Note: the PDK is modified. The flow below ran on IHP SG13G2 with a modified .lib file, in which the cells' delays, pin capacitances and power were randomly rescaled. The results are therefore not those of the original IHP SG13G2. The other PDK files (.lef, .gds, wire RC) are unchanged.

==> src/rtl/shiftin_rx_if.sv <==
// Three-wire latch/clock/data shift link plus the receiver's parallel result port.
// The master side drives the serial wires; the slave side is the receiver.
interface shiftin_rx_if #(
    parameter int DATA_WIDTH = 32
);
    logic                  SHIFT_LATCH;
    logic                  SHIFT_CLOCK;
    logic                  SHIFT_DATA;
    logic [DATA_WIDTH-1:0] data_out;
    logic                  data_valid;
    logic                  frame_error;
    logic                  busy;

    modport master (
        output SHIFT_LATCH, SHIFT_CLOCK, SHIFT_DATA,
        input  data_out, data_valid, frame_error, busy
    );

    modport slave (
        input  SHIFT_LATCH, SHIFT_CLOCK, SHIFT_DATA,
        output data_out, data_valid, frame_error, busy
    );
endinterface

==> src/rtl/shiftin_rx.sv <==
// Serial-in, parallel-out receiver: oversamples the shift wires on ICE_CLK,
// assembles words MSB-first and commits them on a latch rise.
module shiftin_rx #(
    parameter int DATA_WIDTH     = 32,
    parameter int SYNC_STAGES    = 2,
    parameter int TIMEOUT_CYCLES = 1024
) (
    input  logic        ICE_CLK,
    input  logic        RST_N,
    shiftin_rx_if.slave bus
);
    localparam int CNT_W  = $clog2(DATA_WIDTH + 2);
    localparam int TMO_W  = (TIMEOUT_CYCLES > 2) ? $clog2(TIMEOUT_CYCLES) : 1;
    localparam int MASK_W = $clog2(SYNC_STAGES + 2);
    localparam bit TMO_EN = (TIMEOUT_CYCLES != 0);

    localparam logic [CNT_W-1:0]  CNT_FULL  = CNT_W'(DATA_WIDTH);
    localparam logic [CNT_W-1:0]  CNT_MAX   = CNT_W'(DATA_WIDTH + 1);
    localparam logic [TMO_W-1:0]  TMO_LAST  = TMO_W'(TIMEOUT_CYCLES - 1);
    localparam logic [MASK_W-1:0] MASK_DONE = MASK_W'(SYNC_STAGES + 1);

    localparam int PIN_CLK = 0;
    localparam int PIN_LAT = 1;
    localparam int PIN_DAT = 2;

    typedef enum logic {
        IDLE,
        SHIFT
    } state_t;

    logic [2:0]                  pins;
    logic [SYNC_STAGES-1:0][2:0] sync_q;
    logic [2:0]                  synced;
    logic [2:0]                  hist_q;
    logic [MASK_W-1:0]           mask_q;
    logic                        edge_en;
    logic                        clk_rise_q;
    logic                        lat_rise_q;

    assign pins    = {bus.SHIFT_DATA, bus.SHIFT_LATCH, bus.SHIFT_CLOCK};
    assign synced  = sync_q[SYNC_STAGES-1];
    assign edge_en = (mask_q == MASK_DONE);

    // Rises are registered so a data bit is taken from the history flop,
    // i.e. the data sample aligned with the clock sample that rose.
    always_ff @(posedge ICE_CLK) begin
        if (!RST_N) begin
            sync_q     <= '0;
            hist_q     <= '0;
            mask_q     <= '0;
            clk_rise_q <= 1'b0;
            lat_rise_q <= 1'b0;
        end else begin
            // NOTE: non-blocking assignments keep every flop sampling pre-edge values, so the chain shifts one stage per clock.
            sync_q     <= {sync_q[SYNC_STAGES-2:0], pins};
            hist_q     <= synced;
            clk_rise_q <= edge_en & synced[PIN_CLK] & ~hist_q[PIN_CLK];
            lat_rise_q <= edge_en & synced[PIN_LAT] & ~hist_q[PIN_LAT];
            if (mask_q != MASK_DONE) begin
                mask_q <= mask_q + 1'b1;
            end
        end
    end

    state_t                state_q, state_d;
    logic [CNT_W-1:0]      cnt_q, cnt_d, cnt_eff;
    logic [DATA_WIDTH-1:0] sr_q, sr_d, sr_eff;
    logic [TMO_W-1:0]      tmo_q, tmo_d;
    logic [DATA_WIDTH-1:0] dout_q, dout_d;
    logic                  valid_q, valid_d;
    logic                  ferr_q, ferr_d;

    always_ff @(posedge ICE_CLK) begin
        if (!RST_N) begin
            state_q <= IDLE;
            cnt_q   <= '0;
            sr_q    <= '0;
            tmo_q   <= '0;
            dout_q  <= '0;
            valid_q <= 1'b0;
            ferr_q  <= 1'b0;
        end else begin
            state_q <= state_d;
            cnt_q   <= cnt_d;
            sr_q    <= sr_d;
            tmo_q   <= tmo_d;
            dout_q  <= dout_d;
            valid_q <= valid_d;
            ferr_q  <= ferr_d;
        end
    end

    // A clock rise in the same cycle as a latch rise is folded in before the frame is judged.
    assign sr_eff  = clk_rise_q ? {sr_q[DATA_WIDTH-2:0], hist_q[PIN_DAT]} : sr_q;
    assign cnt_eff = !clk_rise_q       ? cnt_q   :
                     (cnt_q == CNT_MAX) ? CNT_MAX : cnt_q + 1'b1;

    always_comb begin
        // NOTE: every target gets a default first so no path through the case leaves it unassigned (no latch).
        state_d = state_q;
        cnt_d   = cnt_q;
        sr_d    = sr_q;
        tmo_d   = tmo_q;
        dout_d  = dout_q;
        valid_d = 1'b0;
        ferr_d  = ferr_q;
        case (state_q)
            IDLE: begin
                if (clk_rise_q) begin
                    sr_d    = sr_eff;
                    cnt_d   = cnt_eff;
                    tmo_d   = '0;
                    state_d = SHIFT;
                end
            end
            SHIFT: begin
                sr_d  = sr_eff;
                cnt_d = cnt_eff;
                if (lat_rise_q) begin
                    if (cnt_eff == CNT_FULL) begin
                        dout_d  = sr_eff;
                        valid_d = 1'b1;
                        ferr_d  = 1'b0;
                    end else begin
                        ferr_d = 1'b1;
                    end
                    cnt_d   = '0;
                    tmo_d   = '0;
                    state_d = IDLE;
                end else if (clk_rise_q) begin
                    tmo_d = '0;
                end else if (TMO_EN && tmo_q == TMO_LAST) begin
                    ferr_d  = 1'b1;
                    cnt_d   = '0;
                    tmo_d   = '0;
                    sr_d    = '0;
                    state_d = IDLE;
                end else if (TMO_EN) begin
                    tmo_d = tmo_q + 1'b1;
                end
            end
            default: state_d = IDLE;
        endcase
    end

    always_comb begin
        bus.data_out    = dout_q;
        bus.data_valid  = valid_q;
        bus.frame_error = ferr_q;
        bus.busy        = (state_q == SHIFT);
    end
endmodule
==> src/flat_wrapper.sv <==
// flat-port wrapper written by rule: the top's interface ports become plain ports
module shiftin_rx_flat 
#(
    parameter int DATA_WIDTH     = 32,
    parameter int SYNC_STAGES    = 2,
    parameter int TIMEOUT_CYCLES = 1024
)
  (ICE_CLK, RST_N, bus_SHIFT_LATCH, bus_SHIFT_CLOCK, bus_SHIFT_DATA, bus_data_out, bus_data_valid, bus_frame_error, bus_busy);
  shiftin_rx_if #(.DATA_WIDTH(DATA_WIDTH)) bus_i ();
  input  logic ICE_CLK;
  input  logic RST_N;
  input wire logic [$bits(bus_i.SHIFT_LATCH)-1:0] bus_SHIFT_LATCH;
  input wire logic [$bits(bus_i.SHIFT_CLOCK)-1:0] bus_SHIFT_CLOCK;
  input wire logic [$bits(bus_i.SHIFT_DATA)-1:0] bus_SHIFT_DATA;
  output wire logic [$bits(bus_i.data_out)-1:0] bus_data_out;
  output wire logic [$bits(bus_i.data_valid)-1:0] bus_data_valid;
  output wire logic [$bits(bus_i.frame_error)-1:0] bus_frame_error;
  output wire logic [$bits(bus_i.busy)-1:0] bus_busy;
  assign bus_i.SHIFT_LATCH = bus_SHIFT_LATCH;
  assign bus_i.SHIFT_CLOCK = bus_SHIFT_CLOCK;
  assign bus_i.SHIFT_DATA = bus_SHIFT_DATA;
  assign bus_data_out = bus_i.data_out;
  assign bus_data_valid = bus_i.data_valid;
  assign bus_frame_error = bus_i.frame_error;
  assign bus_busy = bus_i.busy;
  shiftin_rx #(.DATA_WIDTH(DATA_WIDTH), .SYNC_STAGES(SYNC_STAGES), .TIMEOUT_CYCLES(TIMEOUT_CYCLES)) u_core (.ICE_CLK(ICE_CLK), .RST_N(RST_N), .bus(bus_i));
endmodule
==> config.mk <==
export PLATFORM = ihp-sg13g2
export DESIGN_NAME = shiftin_rx_flat
export DESIGN_NICKNAME = d
export VERILOG_FILES = /design/src/rtl/shiftin_rx_if.sv /design/src/rtl/shiftin_rx.sv /design/src/flat_wrapper.sv
export SDC_FILE = /design/constraint.sdc
export NUM_CORES = 1
export LEC_CHECK = 0
export BUFFER_PORTS_ARGS = -buffer_cell sg13g2_buf_2
export CAP_MARGIN = 20
export CORE_ASPECT_RATIO = 0.7
export CORE_MARGIN = 35
export CORE_UTILIZATION = 25
export CTS_BUF_LIST = sg13g2_buf_4
export CTS_CLUSTER_DIAMETER = 80
export DETAILED_ROUTE_END_ITERATION = 8
export GPL_ROUTABILITY_DRIVEN = 0
export GPL_TIMING_DRIVEN = 1
export HOLD_SLACK_MARGIN = 0.08
export LIB_FILES = /design/modified/sg13g2_stdcell_typ_1p20V_25C.lib
export PLACE_DENSITY_LB_ADDON = 0.05
export SLEW_MARGIN = 0
export SYNTH_ARGS = -nofsm -noshare
export SYNTH_HDL_FRONTEND = slang
export SYNTH_SLANG_ARGS = --single-unit
==> constraint.sdc <==
create_clock -name ICE_CLK -period 0.95 [get_ports ICE_CLK]
set_input_delay 0.19 -clock ICE_CLK [delete_from_list [all_inputs] [get_ports ICE_CLK]]
set_output_delay 0.19 -clock ICE_CLK [all_outputs]
set_load 0.05 [all_outputs]
==> ihp-sg13g2_excerpts/config.mk <==
# Excerpt of ihp-sg13g2/config.mk
# The design's config.mk overrides what is set with ?=.
export DONT_USE_CELLS += \
sg13g2_lgcp_1 \
sg13g2_sighold \
sg13g2_slgcp_1 \
sg13g2_dfrbp_2
export CORE_MARGIN ?= 17.5
export PLACE_DENSITY ?= 0.65
export MIN_ROUTING_LAYER    ?= Metal2
export MAX_ROUTING_LAYER    ?= Metal5
==> ihp-sg13g2_excerpts/tech.lef <==
# Excerpt of ihp-sg13g2/lef/sg13g2_tech.lef
LAYER Metal1
  TYPE ROUTING ;
  DIRECTION HORIZONTAL ;
  PITCH 0.42 ;
  WIDTH 0.16 ;
END Metal1
LAYER Metal2
  TYPE ROUTING ;
  DIRECTION VERTICAL ;
  PITCH 0.48 ;
  WIDTH 0.20 ;
END Metal2
LAYER Metal3
  TYPE ROUTING ;
  DIRECTION HORIZONTAL ;
  PITCH 0.42 ;
  WIDTH 0.20 ;
END Metal3
LAYER Metal4
  TYPE ROUTING ;
  DIRECTION VERTICAL ;
  PITCH 0.48 ;
  WIDTH 0.20 ;
END Metal4
LAYER Metal5
  TYPE ROUTING ;
  DIRECTION HORIZONTAL ;
  PITCH 0.42 ;
  WIDTH 0.20 ;
END Metal5
# Excerpt of ihp-sg13g2/lef/sg13g2_stdcell.lef
SITE CoreSite
  CLASS CORE ;
  SIZE 0.48 BY 3.78 ;
END CoreSite
==> ihp-sg13g2_excerpts/setRC.tcl <==
# Excerpt of ihp-sg13g2/setRC.tcl
# kohm/um and pF/um, for estimates until the routed wires are extracted.
set_layer_rc -layer Metal2 -resistance 2.53519E-03 -capacitance 1.69121E-04
set_layer_rc -layer Metal3 -resistance 1.54329E-03 -capacitance 1.82832E-04
set_layer_rc -layer Metal4 -resistance 6.31424E-04 -capacitance 1.66454E-04
set_layer_rc -layer Metal5 -resistance 6.84051E-04 -capacitance 8.57431E-05
set_wire_rc -signal -resistance 2.07259E-03 -capacitance 1.73072E-04
set_wire_rc -clock -resistance 2.48603E-03 -capacitance 1.44812E-04
==> ihp-sg13g2_excerpts/modified/cells.lib <==
/* Modified .lib (not the original IHP SG13G2 values) */
/* Excerpt of the modified library that the flow read. It holds, for a selection of cell families,
   the type with the most total area after synthesis of run 1. Some cells of the worst setup path
   after synthesis of run 1 are included. Delay tables are given for some arcs of that path, cut to
   the rows and columns near its slews and loads. The other tables are samples, cut to their first
   index points. Other cells, attributes and tables are omitted. */
/* /design/modified/sg13g2_stdcell_typ_1p20V_25C.lib (modified) */
library (sg13g2_stdcell_typ_1p20V_25C) {
  delay_model : table_lookup;
  capacitive_load_unit (1,pf);
  leakage_power_unit : "1pW";
  time_unit : "1ns";
  voltage_unit : "1V";
  nom_voltage : 1.2;
  power_lut_template (POWER_7x7ds1) {
    variable_1 : input_transition_time;
    variable_2 : total_output_net_capacitance;
  }
  lu_table_template (TIMING_DELAY_7x7ds1) {
    variable_1 : input_net_transition;
    variable_2 : total_output_net_capacitance;
  }
  power_lut_template (passive_POWER_7x1ds1) {
    variable_1 : input_transition_time;
  }
  cell (sg13g2_a21oi_1) {
    area : 9.072;
    cell_leakage_power : 144.241;
    pin (Y) {
      direction : "output";
      function : "!((A1*A2)+B1)";
      timing () {
        related_pin : "A1";
        timing_sense : negative_unate;
        timing_type : combinational;
        cell_rise (TIMING_DELAY_7x7ds1) {
          index_1 ("0.0186, 0.0966");
          index_2 ("0.001, 0.0234, 0.039");
          values ( \
            "0.0487866, 0.185851, 0.279485", \
            "0.0755537, 0.219608, 0.313684" \
          );
        }
      }
    }
    pin (A1) {
      direction : "input";
      capacitance : 0.00328517;
      rise_capacitance : 0.00325465;
      fall_capacitance : 0.00331569;
    }
    pin (A2) {
      direction : "input";
      capacitance : 0.00332394;
      rise_capacitance : 0.00337444;
      fall_capacitance : 0.00327344;
    }
    pin (B1) {
      direction : "input";
      capacitance : 0.00313734;
      rise_capacitance : 0.00321419;
      fall_capacitance : 0.00306049;
    }
  }
  cell (sg13g2_and2_1) {
    area : 9.072;
    cell_leakage_power : 239.441;
    pin (X) {
      direction : "output";
      function : "(A*B)";
      timing () {
        related_pin : "A";
        timing_sense : positive_unate;
        timing_type : combinational;
        cell_rise (TIMING_DELAY_7x7ds1) {
          index_1 ("0.0186, 0.0966, 0.174");
          index_2 ("0.001, 0.0234");
          values ( \
            "0.0676235, 0.137784", \
            "0.100457, 0.17161", \
            "0.122003, 0.193999" \
          );
        }
      }
    }
    pin (A) {
      direction : "input";
      capacitance : 0.0033816;
      rise_capacitance : 0.00338401;
      fall_capacitance : 0.00337918;
    }
    pin (B) {
      direction : "input";
      capacitance : 0.00337304;
      rise_capacitance : 0.00344403;
      fall_capacitance : 0.00330204;
    }
  }
  cell (sg13g2_buf_16) {
    area : 45.36;
    cell_leakage_power : 3214.1;
    pin (X) {
      direction : "output";
      function : "A";
    }
    pin (A) {
      direction : "input";
      capacitance : 0.0163679;
      rise_capacitance : 0.0166424;
      fall_capacitance : 0.0160934;
    }
  }
  cell (sg13g2_buf_4) {
    area : 14.5152;
    pin (X) {
      direction : "output";
      function : "A";
      timing () {
        related_pin : "A";
        timing_sense : positive_unate;
        timing_type : combinational;
        cell_rise (TIMING_DELAY_7x7ds1) {
          index_1 ("0.0966, 0.174, 0.3294");
          index_2 ("0.001, 0.0936");
          values ( \
            "0.102431, 0.172312", \
            "0.129283, 0.201414", \
            "0.169275, 0.246289" \
          );
        }
      }
    }
    pin (A) {
      direction : "input";
      capacitance : 0.00355406;
      rise_capacitance : 0.00370483;
      fall_capacitance : 0.00340331;
    }
  }
  cell (sg13g2_dfrbpq_1) {
    area : 48.9888;
    cell_leakage_power : 709.617;
    pin (Q) {
      direction : "output";
      function : "IQ";
      timing () {
        related_pin : "CLK";
        timing_sense : non_unate;
        timing_type : rising_edge;
        cell_rise (TIMING_DELAY_7x7ds1) {
          index_1 ("0.0186, 0.0966, 0.174");
          index_2 ("0.039, 0.0648");
          values ( \
            "0.219844, 0.279496", \
            "0.251601, 0.310956", \
            "0.272797, 0.332143" \
          );
        }
      }
    }
    pin (CLK) {
      direction : "input";
      capacitance : 0.00321283;
      rise_capacitance : 0.00344445;
      fall_capacitance : 0.00294261;
      internal_power () {
        rise_power (passive_POWER_7x1ds1) {
          index_1 ("0.0186, 0.0966, 0.174");
          values ( \
            "0.0129248, 0.0124728, 0.0125037" \
          );
        }
      }
    }
    pin (D) {
      direction : "input";
      capacitance : 0.00164676;
      rise_capacitance : 0.00163505;
      fall_capacitance : 0.00165848;
    }
    pin (RESET_B) {
      direction : "input";
      capacitance : 0.00590053;
      rise_capacitance : 0.00591204;
      fall_capacitance : 0.00589092;
    }
    ff (IQ,IQN) {
      clear : "RESET_B'";
      clocked_on : "CLK";
      next_state : "D";
    }
  }
  cell (sg13g2_inv_1) {
    area : 5.4432;
    cell_leakage_power : 151.838;
    pin (Y) {
      direction : "output";
      function : "!(A)";
      timing () {
        related_pin : "A";
        timing_sense : negative_unate;
        timing_type : combinational;
        cell_rise (TIMING_DELAY_7x7ds1) {
          index_1 ("0.0186, 0.0966, 0.174");
          index_2 ("0.001, 0.0234, 0.039");
          values ( \
            "0.0183026, 0.0755582, 0.114042", \
            "0.0354517, 0.113367, 0.153384", \
            "0.0440188, 0.143317, 0.188001" \
          );
        }
      }
    }
    pin (A) {
      direction : "input";
      capacitance : 0.00318287;
      rise_capacitance : 0.00324031;
      fall_capacitance : 0.00312544;
    }
  }
  cell (sg13g2_mux2_1) {
    area : 18.144;
    cell_leakage_power : 512.385;
    pin (X) {
      direction : "output";
      function : "(!S*A0)+(S*A1)";
      timing () {
        related_pin : "A0";
        timing_sense : positive_unate;
        timing_type : combinational;
        cell_rise (TIMING_DELAY_7x7ds1) {
          index_1 ("0.0186, 0.0966");
          index_2 ("0.001, 0.0234, 0.039");
          values ( \
            "0.0816506, 0.154637, 0.200513", \
            "0.118354, 0.191684, 0.23766" \
          );
        }
      }
      internal_power () {
        related_pin : "S";
        rise_power (POWER_7x7ds1) {
          index_1 ("0.0186, 0.0966, 0.174");
          index_2 ("0.001, 0.0234");
          values ( \
            "0.0138875, 0.0144698", \
            "0.0137477, 0.0143005", \
            "0.0137, 0.0141444" \
          );
        }
      }
    }
    pin (A0) {
      direction : "input";
      capacitance : 0.00322544;
      rise_capacitance : 0.00327469;
      fall_capacitance : 0.00317617;
    }
    pin (A1) {
      direction : "input";
      capacitance : 0.00334615;
      rise_capacitance : 0.0033952;
      fall_capacitance : 0.00329709;
    }
    pin (S) {
      direction : "input";
      capacitance : 0.00585836;
      rise_capacitance : 0.00591204;
      fall_capacitance : 0.00580467;
    }
  }
  cell (sg13g2_nand2_1) {
    area : 7.2576;
    cell_leakage_power : 145.43;
    pin (Y) {
      direction : "output";
      function : "!(A*B)";
      internal_power () {
        related_pin : "B";
        rise_power (POWER_7x7ds1) {
          index_1 ("0.0186, 0.0966, 0.174");
          index_2 ("0.001, 0.0234, 0.039");
          values ( \
            "0.00272377, 0.00292979, 0.00289532", \
            "0.00251076, 0.00273971, 0.00274696", \
            "0.00267321, 0.0026536, 0.00270541" \
          );
        }
      }
    }
    pin (A) {
      direction : "input";
      capacitance : 0.00401144;
      rise_capacitance : 0.00406942;
      fall_capacitance : 0.00395347;
    }
    pin (B) {
      direction : "input";
      capacitance : 0.00413959;
      rise_capacitance : 0.00430348;
      fall_capacitance : 0.00397568;
    }
  }
  cell (sg13g2_nand3_1) {
    area : 9.072;
    pin (Y) {
      direction : "output";
      function : "!(A*B*C)";
      timing () {
        related_pin : "C";
        timing_sense : negative_unate;
        timing_type : combinational;
        cell_fall (TIMING_DELAY_7x7ds1) {
          index_1 ("0.0186, 0.0966");
          index_2 ("0.001, 0.0234");
          values ( \
            "0.0462924, 0.155936", \
            "0.0671432, 0.181248" \
          );
        }
      }
    }
    pin (A) {
      direction : "input";
      capacitance : 0.00400288;
      rise_capacitance : 0.00405288;
      fall_capacitance : 0.00395288;
    }
    pin (B) {
      direction : "input";
      capacitance : 0.00418319;
      rise_capacitance : 0.00432972;
      fall_capacitance : 0.00403666;
    }
    pin (C) {
      direction : "input";
      capacitance : 0.00414105;
      rise_capacitance : 0.00430935;
      fall_capacitance : 0.00397275;
    }
  }
  cell (sg13g2_nor2_1) {
    area : 7.2576;
    cell_leakage_power : 116.093;
    pin (Y) {
      direction : "output";
      function : "!(A+B)";
      timing () {
        related_pin : "A";
        timing_sense : negative_unate;
        timing_type : combinational;
        cell_rise (TIMING_DELAY_7x7ds1) {
          index_1 ("0.0186, 0.0966, 0.174");
          index_2 ("0.001, 0.0234");
          values ( \
            "0.0411089, 0.169459", \
            "0.0642984, 0.199959", \
            "0.0768986, 0.226572" \
          );
        }
      }
    }
    pin (A) {
      direction : "input";
      capacitance : 0.00340556;
      rise_capacitance : 0.00337364;
      fall_capacitance : 0.00343748;
    }
    pin (B) {
      direction : "input";
      capacitance : 0.00326935;
      rise_capacitance : 0.0033519;
      fall_capacitance : 0.00318678;
    }
  }
  cell (sg13g2_o21ai_1) {
    area : 9.072;
    cell_leakage_power : 151.968;
    pin (Y) {
      direction : "output";
      function : "!((A1+A2)*B1)";
      timing () {
        related_pin : "A2";
        timing_sense : negative_unate;
        timing_type : combinational;
        cell_rise (TIMING_DELAY_7x7ds1) {
          index_1 ("0.0186, 0.0966");
          index_2 ("0.001, 0.0234, 0.039");
          values ( \
            "0.0421083, 0.155782, 0.23309", \
            "0.0632861, 0.181434, 0.258996" \
          );
        }
      }
    }
    pin (A1) {
      direction : "input";
      capacitance : 0.00401214;
      rise_capacitance : 0.00412237;
      fall_capacitance : 0.00390191;
    }
    pin (A2) {
      direction : "input";
      capacitance : 0.00397531;
      rise_capacitance : 0.00419777;
      fall_capacitance : 0.00375286;
    }
    pin (B1) {
      direction : "input";
      capacitance : 0.00381946;
      rise_capacitance : 0.00392655;
      fall_capacitance : 0.00371237;
    }
  }
  cell (sg13g2_or3_1) {
    area : 12.7008;
    cell_leakage_power : 190.2;
    pin (X) {
      direction : "output";
      function : "(A+B+C)";
      timing () {
        related_pin : "C";
        timing_sense : positive_unate;
        timing_type : combinational;
        cell_fall (TIMING_DELAY_7x7ds1) {
          index_1 ("0.0186, 0.0966");
          index_2 ("0.001, 0.0234");
          values ( \
            "0.090112, 0.149888", \
            "0.113044, 0.173341" \
          );
        }
      }
    }
    pin (A) {
      direction : "input";
      capacitance : 0.0035541;
      rise_capacitance : 0.00356859;
      fall_capacitance : 0.00353961;
    }
    pin (B) {
      direction : "input";
      capacitance : 0.00346285;
      rise_capacitance : 0.0035132;
      fall_capacitance : 0.00341251;
    }
    pin (C) {
      direction : "input";
      capacitance : 0.00329222;
      rise_capacitance : 0.00342416;
      fall_capacitance : 0.00316029;
    }
  }
  cell (sg13g2_tiehi) {
    area : 7.2576;
    cell_leakage_power : 91.7444;
    pin (L_HI) {
      direction : "output";
      function : "1";
    }
  }
  cell (sg13g2_xor2_1) {
    area : 14.5152;
    cell_leakage_power : 221.78;
    pin (X) {
      direction : "output";
      function : "(A^B)";
      timing () {
        related_pin : "A";
        timing_sense : non_unate;
        timing_type : combinational;
        cell_rise (TIMING_DELAY_7x7ds1) {
          index_1 ("0.0186, 0.0966, 0.174");
          index_2 ("0.001, 0.0234, 0.039");
          values ( \
            "0.0446319, 0.144907, 0.213585", \
            "0.0663781, 0.170063, 0.238965", \
            "0.079686, 0.191239, 0.260717" \
          );
        }
      }
    }
    pin (A) {
      direction : "input";
      capacitance : 0.00528565;
      rise_capacitance : 0.00534856;
      fall_capacitance : 0.00522273;
    }
    pin (B) {
      direction : "input";
      capacitance : 0.00472476;
      rise_capacitance : 0.00479943;
      fall_capacitance : 0.00465009;
    }
  }
}
# results with the modified .lib
# The excerpt's cells in the synthesized netlist of run 1

Instances and area:

| library cell     | number | total area (µm²) |
|---|---|---|
| dfrbpq_1         | 96     | 4702.9 |
| mux2_1           | 33     | 598.8 |
| nand2_1          | 71     | 515.3 |
| and2_1           | 45     | 408.2 |
| a21oi_1          | 42     | 381.0 |
| o21ai_1          | 38     | 344.7 |
| buf_16           | 7      | 317.5 |
| inv_1            | 37     | 201.4 |
| nor2_1           | 21     | 152.4 |
| xor2_1           | 9      | 130.6 |
| nand3_1          | 8      | 72.6 |
| or3_1            | 5      | 63.5 |
| buf_4            | 3      | 43.5 |
| tiehi            | 1      | 7.3 |
| other types (16) | 90     | 1005.1 |
| all cells        | 506    | 8944.9 |

# Slew, load and delay along the worst setup path after synthesis of run 1

Ideal clock, no wire load.

Kind: flip-flop to flip-flop
Launch clock arrival: 0.0000 ns

Arcs:

| library cell | timing arc | edges        | input transition (ns) | output load (pF) | cell delay (ns) |
|---|---|---|---|---|---|
| dfrbpq_1     | CLK to Q   | rise to rise | 0.0000                | 0.0537           | 0.2463 |
| buf_4        | A to X     | rise to rise | 0.1864                | 0.0331           | 0.1576 |
| nand3_1      | C to Y     | rise to fall | 0.0511                | 0.0092           | 0.0956 |
| or3_1        | C to X     | fall to fall | 0.0842                | 0.0110           | 0.1363 |
| o21ai_1      | A2 to Y    | fall to rise | 0.0474                | 0.0084           | 0.0878 |
| buf_8        | A to X     | rise to rise | 0.0877                | 0.0583           | 0.1020 |
| buf_16       | A to X     | rise to rise | 0.0406                | 0.0420           | 0.0680 |
| o21ai_1      | A2 to Y    | rise to fall | 0.0231                | 0.0017           | 0.0313 |

Arrival: 0.9250 ns
Required time: 0.8515 ns
Setup slack: -0.0735 ns

# results with the modified .lib
==> key figures, run 1 <==
Timing
  – Slew Limit Fails: 0
  – Setup tns final: -0.00637 ns
  – Max-fanout violation count: 1
  – Setup slack after layout: -0.00376 ns
  – Fmax: 1050 MHz
  – RSZ-0062 raised after global routing: yes
  – Fin crit period: 0.954 ns
  – Final Hold Vio Count: 0
  – Final period utilization: 1.00
  – Clock skew after layout: between 0.006 and 0.007 ns
  – Final setup violation count: 3
  – Rel. slew slack: 0.922
  – Actual slew at the worst max-slew pin: 0.196 ns

Synth
  – Distinct cells, synth: 30
  – Most numerous cell in the Yosys netlist: dfrbpq_1
  – Synthesized area per cell: 17.7 um^2
  – Synth Register Bits: 96
  – Top cell type's share of synthesized area: 0.526
  – Biggest area consumer among synthesized cells: dfrbpq_1
  – Ys flop type: dfrbpq_1
  – Seq/Total Area, Yosys: 0.526
  – Cells after synthesis: 506
  – Mapped Area: 8940 um^2
  – Top post-synthesis cells by count: dfrbpq_1, nand2_1, and2_1
  – Synth area leaders: dfrbpq_1, mux2_1, nand2_1
  – Warnings, synthesis: 1

Routing
  – Final WL: 16,200 um
  – Post-route ant nets: 0
  – Vias per cell: 4.90
  – DR pass1 iterations: 4
  – Via Count: about 3,600
  – Drt drc: 0
  – Number of DRC markers in iteration 0: 79
  – WL/cell: 22.1 um

Hold path
  – Hold WC Path Type: in2reg

Floorplanning
  – Die area: between 60,000 and 70,000 um^2
  – # Taps: 0
  – IO Pins: 40
  – Row cnt: 41
  – Die Height: 228 um
  – Die span in x: between 200 and 300 um
  – Core area: around 35,000 um^2
  – Initial core utilization: 0.256

Setup path
  – Slowest cell on crit path: dfrbpq_2
  – Worst Path Max Fanout: 8
  – Critical Path End Type: flop
  – CP top delay family: simple AND/OR/NAND/NOR gates
  – Critical Path Source Type: flop
  – Critical path arrival: about 1.1 ns
  – Buf+Inv Stages, Crit Path: 2
  – Slowest stage delay, CP: 0.18 ns
  – Worst-path cell chain: nand2b_2 > nor4_2 > o21ai_1 > buf_2 > buf_8 > mux2_1
  – Crit Path Class: reg2reg
  – WP data required: ~1.1 ns

GRT
  – First-pass GRT wire length: approximately 25,000 um
  – Metal4 Use GR: 0
  – Pin count of the biggest net entering global routing: 17
  – Metal2 usage: 0.0690
  – Initial antenna violation count: 0
  – Most used routing layer: Metal2
  – GR Util Metal3: 0.0601
  – Total grt overflow: 0
  – Total track usage: 0.0321
  – Vias in the first global route: 3,832

Power
  – Pwr/cell area: between 800 and 900 nW/um^2
  – P_leak: ~2500 nW
  – VDD IR max: 0.0134 V

Cells and area
  – FILL cells: 2,366
  – Fin cells: 735
  – Share of layout cells above drive strength 1: 0.156
  – Fin util: 0.312
  – ANT cells: 0
  – Area delta synth->final: 22.0%
  – Design Area, Final: ~11,000 um^2
  – Fin nets: ~730

Clocking
  – Clock sink count: 96
  – Later-pin clock latency in the skew report: roughly 0.28 ns
  – CTS Buffer Depth: 2
  – CTS tree: built
  – CTS H-tree lvls: 4
  – Clk slew on worst S/H paths: 0.05 ns
  – Clock Tree Root: buf_4
  – Cts bufs inserted: 17

Run status
  – Failing checks: max-fanout violations, negative setup slack
  – Status: finished, violations left

Placement
  – Placed cells: 679
  – Worst slack at placement: -0.0299 ns
  – DP Wirelength: 12,400 um
  – Placed inst area: 10,100 um^2
  – PortBufs: 39

Flow run
  – Max-capacitance violation count: 0
[path summary, 6_finish.rpt]
path / start / cells after the start / to / slack, ns
worst max-delay path: u_core.cnt_q[2] / 6 / u_core.bus.data_out[16] / -0.004
worst min-delay path: RST_N / 2 / u_core.bus.frame_error / 0.15
worst max register to register: u_core.cnt_q[2] / 6 / u_core.bus.data_out[16] / -0.004
worst min register to register: u_core.hist_q[0] / 1 / u_core.clk_rise_q / 0.20
[worst register-to-register path, delay by kind of cell (launching register included)]
kind	cells	stage delay, ns
AND/OR/NAND/NOR	2	0.22
multiplexers	1	0.14
flip-flops	1	0.18
AO/OA/AOI/OAI	1	0.12
buffers and inverters	2	0.21
[routing by layer]
| metal | part of all wire | vias to the layer above | wire length, um |
|---|---|---|---|
| Metal1 | - | 2056 | - |
| Metal2 | 0.50 | 1534 | 8150 |
| Metal3 | 0.49 | 12 | 8020 |
| Metal4 | 0.0028 | 0 | 46 |
| Metal5 | 0 | - | 0 |
[layout make-up]
cell class                 instances  area (um^2)  area share
clock buffer                      17          247      0.0226
inverter                          38          212      0.0195
sequential                        96         4720       0.432
multi-input combinational        331         3300       0.302
tie                               96          697      0.0639
clock inverter                    15         81.6     0.00748
timing repair buffer             142         1660       0.152
[placed cells by master (no fill, tap or decap), types with 3 or more instances in the layout]
cell | netlist | layout
inv_1 | 37 | 52
nand3b_1 | 3 | 3
buf_4 | 3 | 22
nor2_1 | 21 | 19
nand2b_1 | 35 | 35
dlygate4sd3_1 | 0 | 3
buf_1 | 15 | 57
o21ai_1 | 38 | 38
nand3_1 | 8 | 8
nand2_1 | 71 | 71
buf_8 | 9 | 17
mux2_1 | 33 | 33
dfrbpq_2 | 0 | 7
or3_1 | 5 | 5
and2_1 | 45 | 45
tiehi | 1 | 96
dfrbpq_1 | 96 | 89
nand4_1 | 6 | 6
xor2_1 | 9 | 9
a21oi_1 | 42 | 42
buf_16 | 7 | 5
buf_2 | 6 | 55
[logic make-up after synthesis]
family | after synthesis | synth area share
buffers and inverters | 78 | 0.106
AO/OA/AOI/OAI | 82 | 0.0836
other | 1 | 0.000811
flip-flops | 96 | 0.526
AND/OR/NAND/NOR | 207 | 0.202
multiplexers | 33 | 0.0669
XOR/XNOR | 9 | 0.0146
[through the flow]
stage,hold WS [ns],total power (W)
after floorplan,0.186,0.00671
after global placement,0.190,0.00676
after detailed placement,0.191,0.00676
after CTS,0.142,0.00889
after global routing,0.134,0.00912
final,0.153,0.00881
[where the power goes]
part	internal, W	switching (W)
clock	0.00104	0.00106
combinational	0.000144	0.000146
sequential	0.00641	0.0000144
total	0.00759	0.00122
[timing repair]
action	4_1_cts	5_1_grt
gates cloned	0	0
endpoints found under the setup margin	55	65
pin swaps	4	12
hold buffers	3	0
gates resized for setup	4	29
hold endpoints to repair	3	0
setup buffers	6	15
[sequential cells by signal (all words and copies together) (netlist names)]
name                    flops
u_core.mask_q               2
u_core.lat_rise_q           1
u_core.bus.data_out        32
u_core.clk_rise_q           1
u_core.sync_q               3
u_core.bus.frame_error      1
u_core.bus.data_valid       1
u_core.hist_q               3
u_core.bus.busy             1
u_core.tmo_q               10
u_core.cnt_q                6
u_core.sr_q                32
u_core.synced               3
No activity file was read; power rests on OpenSTA's default activity.
==> run 2, diff against run 1 <==
- ABC_AREA: not set -> 1
# results with the modified .lib
==> run 2 against run 1 <==
  * The run still ends with max-fanout violations, negative setup slack unresolved
  * Count of clock-buffer cells in the layout unchanged
  * Combinational power down 24%
  * Sequential share of layout area down 6.0 points
  * Synthesized cell count up 34%
  * Total power down 0.96%
  * First-iteration DRC count up 48%
  * Routed wire length up 13%
  * Non-clock buffer count up 86
  * Sequential power about the same
  * Register-to-register slack worse by 0.38 ns
  * Worst hold slack better by 0.0070 ns
  * Clock power about the same
  * Critical path type unchanged
  * Largest power group unchanged
==> key figures, run 2 <==
Synth
  – Synthesized area per cell: 13.9 um^2
  – Distinct cells, synth: 25
  – Top cell type's share of synthesized area: 0.497
  – Synth area leaders: dfrbpq_1, nand2_1, inv_1
  – Top post-synthesis cells by count: nand2_1, inv_1, dfrbpq_1
  – Most numerous cell in the Yosys netlist: nand2_1
  – Ys flop type: dfrbpq_1
  – Warnings, synthesis: 1
  – Synth Register Bits: 96
  – Mapped Area: around 9500 um^2
  – Biggest area consumer among synthesized cells: dfrbpq_1
  – Cells after synthesis: 680
  – Seq/Total Area, Yosys: 0.497

Cells and area
  – FILL cells: ~2,500
  – Design Area, Final: around 13,000 um^2
  – Commonest non-fill, non-tap cell in the layout: inv_1
  – Share of layout cells above drive strength 1: 0.215
  – ANT cells: 0
  – Fin nets: 987
  – Area delta synth->final: 33.7%
  – Most frequent cells in the layout: inv_1, nand2_1, buf_1

Placement
  – PortBufs: 39
  – Placed inst area: 11,600 um^2
  – DP Wirelength: 14,000 um
  – Worst slack at placement: -0.393 ns

Hold path
  – Hold Crit Depth: 4
  – Hold WC Path Type: in2reg
  – Min-delay src: RST_N
  – Hold EP: u_core.mask_q[1]

Timing
  – Fmax: 750 MHz
  – Slew Limit Fails: 0
  – Clock skew after layout: 0.00600 ns
  – Setup tns final: -17.78 ns
  – Rel. slew slack: 0.921
  – RSZ-0062 raised after global routing: yes
  – Fin crit period: about 1.3 ns
  – Actual slew at the worst max-slew pin: just under 0.2 ns
  – Setup slack after layout: -0.384 ns
  – WHS: ~0.16 ns
  – Final Hold Vio Count: 0
  – Final setup violation count: 73
  – Max-fanout violation count: 1
  – Final period utilization: 1.40

Floorplanning
  – Initial core utilization: 0.257
  – Die span in x: 303 um
  – Die Height: 233 um
  – Row cnt: 42
  – IO Pins: 40
  – Die area: 70,400 um^2
  – Core area: between 30,000 and 40,000 um^2
  – # Taps: 0

Routing
  – WL Metal3: 8850 um
  – Vias per cell: 4.57
  – Top Layer Used: Metal4
  – WL/cell: 18.4 um
  – Number of DRC markers in iteration 0: between 100 and 150
  – Final WL: 18,300 um
  – DR pass1 iterations: 4
  – Post-route ant nets: 0
  – Drt drc: 0
  – WL Metal4: 107 um
  – Metal2 WL: ~9300 um
  – Via Count: 4,544

Setup path
  – Worst Path Max Fanout: 7
  – Worst-path cell chain: buf_8 > nand3_1 > buf_4 > nor2_2 > nand2_2 > nor2b_2 > nor2b_2 > nand3_1 > nor2b_2 > nand2_2 > buf_16 > buf_8 > nand2_1 > nor2b_1
  – Slowest stage delay, CP: approximately 0.17 ns
  – Slowest cell on crit path: dfrbpq_2
  – Buf+Inv Stages, Crit Path: 4
  – Crit Path Class: reg2reg
  – Critical Path Source Type: flop
  – R2R Setup Slk: -0.38 ns
  – Critical path's most frequent cell: nor2b_2
  – Crit Reg-Reg Endpoint: u_core.bus.data_out[29]
  – CP top delay family: simple AND/OR/NAND/NOR gates
  – WP data required: 1.12 ns
  – Critical Path End Type: flop
  – Worst r2r src: u_core.cnt_q[1]
  – Critical path arrival: 1.51 ns
  – Worst R2R Path Depth: 14

Clocking
  – Cts bufs inserted: 17
  – CTS Buffer Depth: 2
  – Clock sink count: 96
  – Later-pin clock latency in the skew report: 0.27 ns
  – Clk slew on worst S/H paths: 0.05 ns
  – Clock Tree Root: buf_4
  – CTS tree: built
  – CTS H-tree lvls: 4

Power
  – Pwr/cell area: 689 nW/um^2
  – VDD IR max: 0.0255 V
  – P_leak: 2510 nW

Run status
  – Failing checks: max-fanout violations, negative setup slack
  – Status: finished, violations left

GRT
  – Initial antenna violation count: 0
  – Pin count of the biggest net entering global routing: 17
  – Total grt overflow: 0
  – First-pass GRT wire length: 28,700 um
  – Vias in the first global route: about 4,800
  – Total track usage: 0.0344

Flow run
  – Max-capacitance violation count: 0
## run 2: logic make-up after synthesis
family / count (synthesis) / share of synthesized area
compound gates: 49 / 0.0491
xor+xnor: 2 / 0.00307
flops: 96 / 0.497
simple gates: 358 / 0.325
other cells: 1 / 0.000767
buf+inv: 174 / 0.125
## run 2: metrics by stage
stage	cells	utilization	total power (W)
4_1_cts	986	0.338	0.00885
6_report	994	0.343	0.00873
2_1_floorplan	775	-	0.00663
3_3_place_gp	938	0.315	0.00670
3_5_place_dp	938	0.315	0.00670
5_1_grt	994	0.343	0.00901
## run 2: tightest hold or removal path: stages
cell,delay [ns]
buf_2,0.08
buf_8,0.08
o21ai_1,0.03
inv_1,0.02
## run 2: where the power goes
part	total (W)	internal, W	switching, W
registers	0.00640	0.00639	0.00000625
clock network	0.00211	0.00103	0.00107
logic	0.000220	0.0000779	0.000142
## run 2: layer usage
layer	global-route usage	up-vias
Metal1	-	2650
Metal2	0.0735	1874
Metal3	0.0646	20
Metal4	0.000239	0
Metal5	0	-
## run 2: timing repair
action                                 in CTS  in global routing
gates cloned                                0                  0
endpoints found under the hold margin       3                  0
pin swaps                                  11                 15
gates resized for setup                    42                 21
setup buffers                              14                 10
hold buffers                                3                  0
setup endpoints to repair                  76                 76
## run 2: worst max path at each step
stage               startpoint  depth (start not counted)  slack [ns]                      end
3_3_place_gp   u_core.cnt_q[0]                         13       -0.36  u_core.bus.data_out[30]
4_1_cts        u_core.cnt_q[0]                         13       -0.35   u_core.bus.data_out[7]
2_1_floorplan  u_core.cnt_q[1]                         13       -0.28   u_core.bus.data_out[0]
3_5_place_dp   u_core.cnt_q[2]                         12       -0.39  u_core.bus.data_out[30]
6_report       u_core.cnt_q[1]                         14       -0.38  u_core.bus.data_out[29]
5_1_grt        u_core.cnt_q[1]                         13       -0.48  u_core.bus.data_out[29]
## run 2: layout make-up
cell class / instances / area, um^2 / area share
Sequential cell: 96 / 4720 / 0.373
Multi-Input combinational cell: 409 / 3700 / 0.292
Timing Repair Buffer: 228 / 2480 / 0.196
Inverter: 134 / 737 / 0.0582
Tie cell: 96 / 697 / 0.0550
Clock buffer: 17 / 247 / 0.0195
Clock inverter: 14 / 76.2 / 0.00602
==> run 3, diff against run 2 <==
- CELL_PAD_IN_SITES_DETAIL_PLACEMENT: not set -> 1
- CELL_PAD_IN_SITES_GLOBAL_PLACEMENT: not set -> 2
# results with the modified .lib
==> run 3 against run 2 <==
  * The flow still finishes with violations (max-fanout violations, negative setup slack)
  * Largest cell class unchanged
  * Non-clock buffer count is 2 lower
  * Critical path depth is 1 lower
  * Worst setup slack better by 0.096 ns
  * Clock power hardly changed
  * First-iteration DRC count stayed put
==> key figures, run 3 (synthesis results as in run 2) <==
Power
  – Total power: 0.00875 W
  – P_leak: 2400 nW
  – VDD IR max: about 0.0067 V
  – Pwr/cell area: between 700 and 800 nW/um^2

Flow run
  – Max-capacitance violation count: 0

Cells and area
  – ANT cells: 0
  – Multi-input gate area: 3670 um^2
  – Fin nets: 985
  – Storage element area: 4720 um^2
  – Area delta synth->final: 31.8%
  – Share of layout cells above drive strength 1: 0.206
  – Most frequent cells in the layout: inv_1, nand2_1, buf_1
  – Fin util: 0.338
  – Commonest non-fill, non-tap cell in the layout: inv_1
  – FILL cells: 2,757

Setup path
  – WP data required: 1.13 ns
  – Crit Path Class: reg2reg
  – Worst R2R Path Depth: 13
  – Critical path's most frequent cell: nor2b_2
  – Critical Path Source Type: flop
  – Critical Path End Type: flop
  – Worst-path cell chain: nand3_1 > nor2_2 > nand2_2 > nor2b_2 > nor2b_2 > nand3_1 > nor2b_2 > buf_8 > nand2_2 > buf_8 > buf_16 > nand2_2 > nor2b_2
  – Critical path arrival: 1.42 ns
  – CP top delay family: simple AND/OR/NAND/NOR gates
  – Slowest stage delay, CP: between 0.15 and 0.2 ns
  – R2R Setup Slk: -0.29 ns
  – Buf+Inv Stages, Crit Path: 3
  – Worst r2r src: u_core.cnt_q[2]
  – Slowest cell on crit path: dfrbpq_2
  – Worst Path Max Fanout: 8
  – Crit Reg-Reg Endpoint: u_core.bus.data_out[15]

Routing
  – Via Count: 4,553
  – Post-route ant nets: 0
  – Vias per cell: 4.59
  – DR pass1 iterations: 4
  – WL/cell: between 20 and 25 um
  – Drt drc: 0
  – Final WL: approximately 20,000 um
  – Number of DRC markers in iteration 0: 117

Clocking
  – CTS tree: built
  – CTS Buffer Depth: 2
  – Cts bufs inserted: 17
  – Later-pin clock latency in the skew report: between 0.2 and 0.3 ns
  – Clock sink count: 96
  – Clock Tree Root: buf_4
  – CTS H-tree lvls: 4
  – Clk slew on worst S/H paths: roughly 0.050 ns

Run status
  – Status: finished, violations left
  – Failing checks: max-fanout violations, negative setup slack

Floorplanning
  – # Taps: 0
  – Die Height: roughly 230 um
  – Die area: 70,400 um^2
  – Core area: 36,900 um^2
  – Row cnt: 42
  – Die span in x: a little over 300 um
  – IO Pins: 40
  – Initial core utilization: 0.257

GRT
  – Pin count of the biggest net entering global routing: 17
  – First-pass GRT wire length: between 30,000 and 40,000 um
  – Total grt overflow: 0
  – Initial antenna violation count: 0
  – Vias in the first global route: 5,208
  – Total track usage: 0.0386

Placement
  – PortBufs: 39
  – DP Wirelength: about 16,000 um

Timing
  – Final period utilization: 1.30
  – Slew Limit Fails: 0
  – Rel. slew slack: 0.924
  – Actual slew at the worst max-slew pin: 0.191 ns
  – Clock skew after layout: approximately 0.011 ns
  – Setup tns final: -14.87 ns
  – Final Hold Vio Count: 0
  – WHS: 0.157 ns
  – Fin crit period: 1.24 ns
  – Fmax: 807 MHz
  – Final setup violation count: 74
  – Setup slack after layout: -0.289 ns
  – Max-fanout violation count: 1
  – RSZ-0062 raised after global routing: yes

Hold path
  – Hold EP: u_core.bus.data_out[19]
  – Hold Crit Depth: 4
  – Hold WC Path Type: in2reg
  – Min-delay src: RST_N
[run 3: cell type report]
type | instances | area share
repair buffers | 226 | 0.187
tie cells | 96 | 0.0558
flip-flops and latches | 96 | 0.378
inverters | 134 | 0.0592
clock buffers | 17 | 0.0198
multi-input cells | 409 | 0.294
clock inverters | 14 | 0.00611
[run 3: power by group]
part	switching [W]	internal (W)
combinational	0.000143	0.0000742
clock	0.00110	0.00103
sequential	0.00000668	0.00639
[run 3: what timing repair did]
action / in CTS / in global routing
cloned: 0 / 0
pin swaps: 11 / 12
setup buffers: 23 / 6
resized for setup: 36 / 19
hold buffers: 3 / 0
endpoints found under the hold margin: 3 / 0
endpoints found under the setup margin: 84 / 84
[run 3: how the worst max path moves through the flow]
| stage | startpoint | end | cells past startpoint |
|---|---|---|---|
| after floorplan | u_core.cnt_q[1] | u_core.bus.data_out[0] | 13 |
| after global placement | u_core.cnt_q[0] | u_core.bus.data_out[6] | 13 |
| after detailed placement | u_core.cnt_q[1] | u_core.bus.data_out[23] | 11 |
| after CTS | u_core.cnt_q[1] | u_core.bus.data_out[4] | 13 |
| after global routing | u_core.cnt_q[3] | u_core.bus.data_out[19] | 13 |
| final | u_core.cnt_q[2] | u_core.bus.data_out[15] | 13 |
[run 3: tightest hold or removal path: cells and delay by family]
family,cells,cell delay [ns]
buffers and inverters,2,0.15
and+or+nand+nor,2,0.07
[run 3: metal layers]
metal,wire [um],global-route usage,share of wire
Metal4,24,0,0.0012
Metal5,0,0,0
Metal2,11200,0.0938,0.56
Metal3,8760,0.0638,0.44
[run 3: through the flow]
step           cells  area, um^2  setup slack (ns)
3_5_place_dp     938       11600            -0.376
6_report         992       12500            -0.289
2_1_floorplan    775       10200            -0.284
3_3_place_gp     938       11600            -0.340
4_1_cts          991       12400            -0.312
5_1_grt          992       12500            -0.429
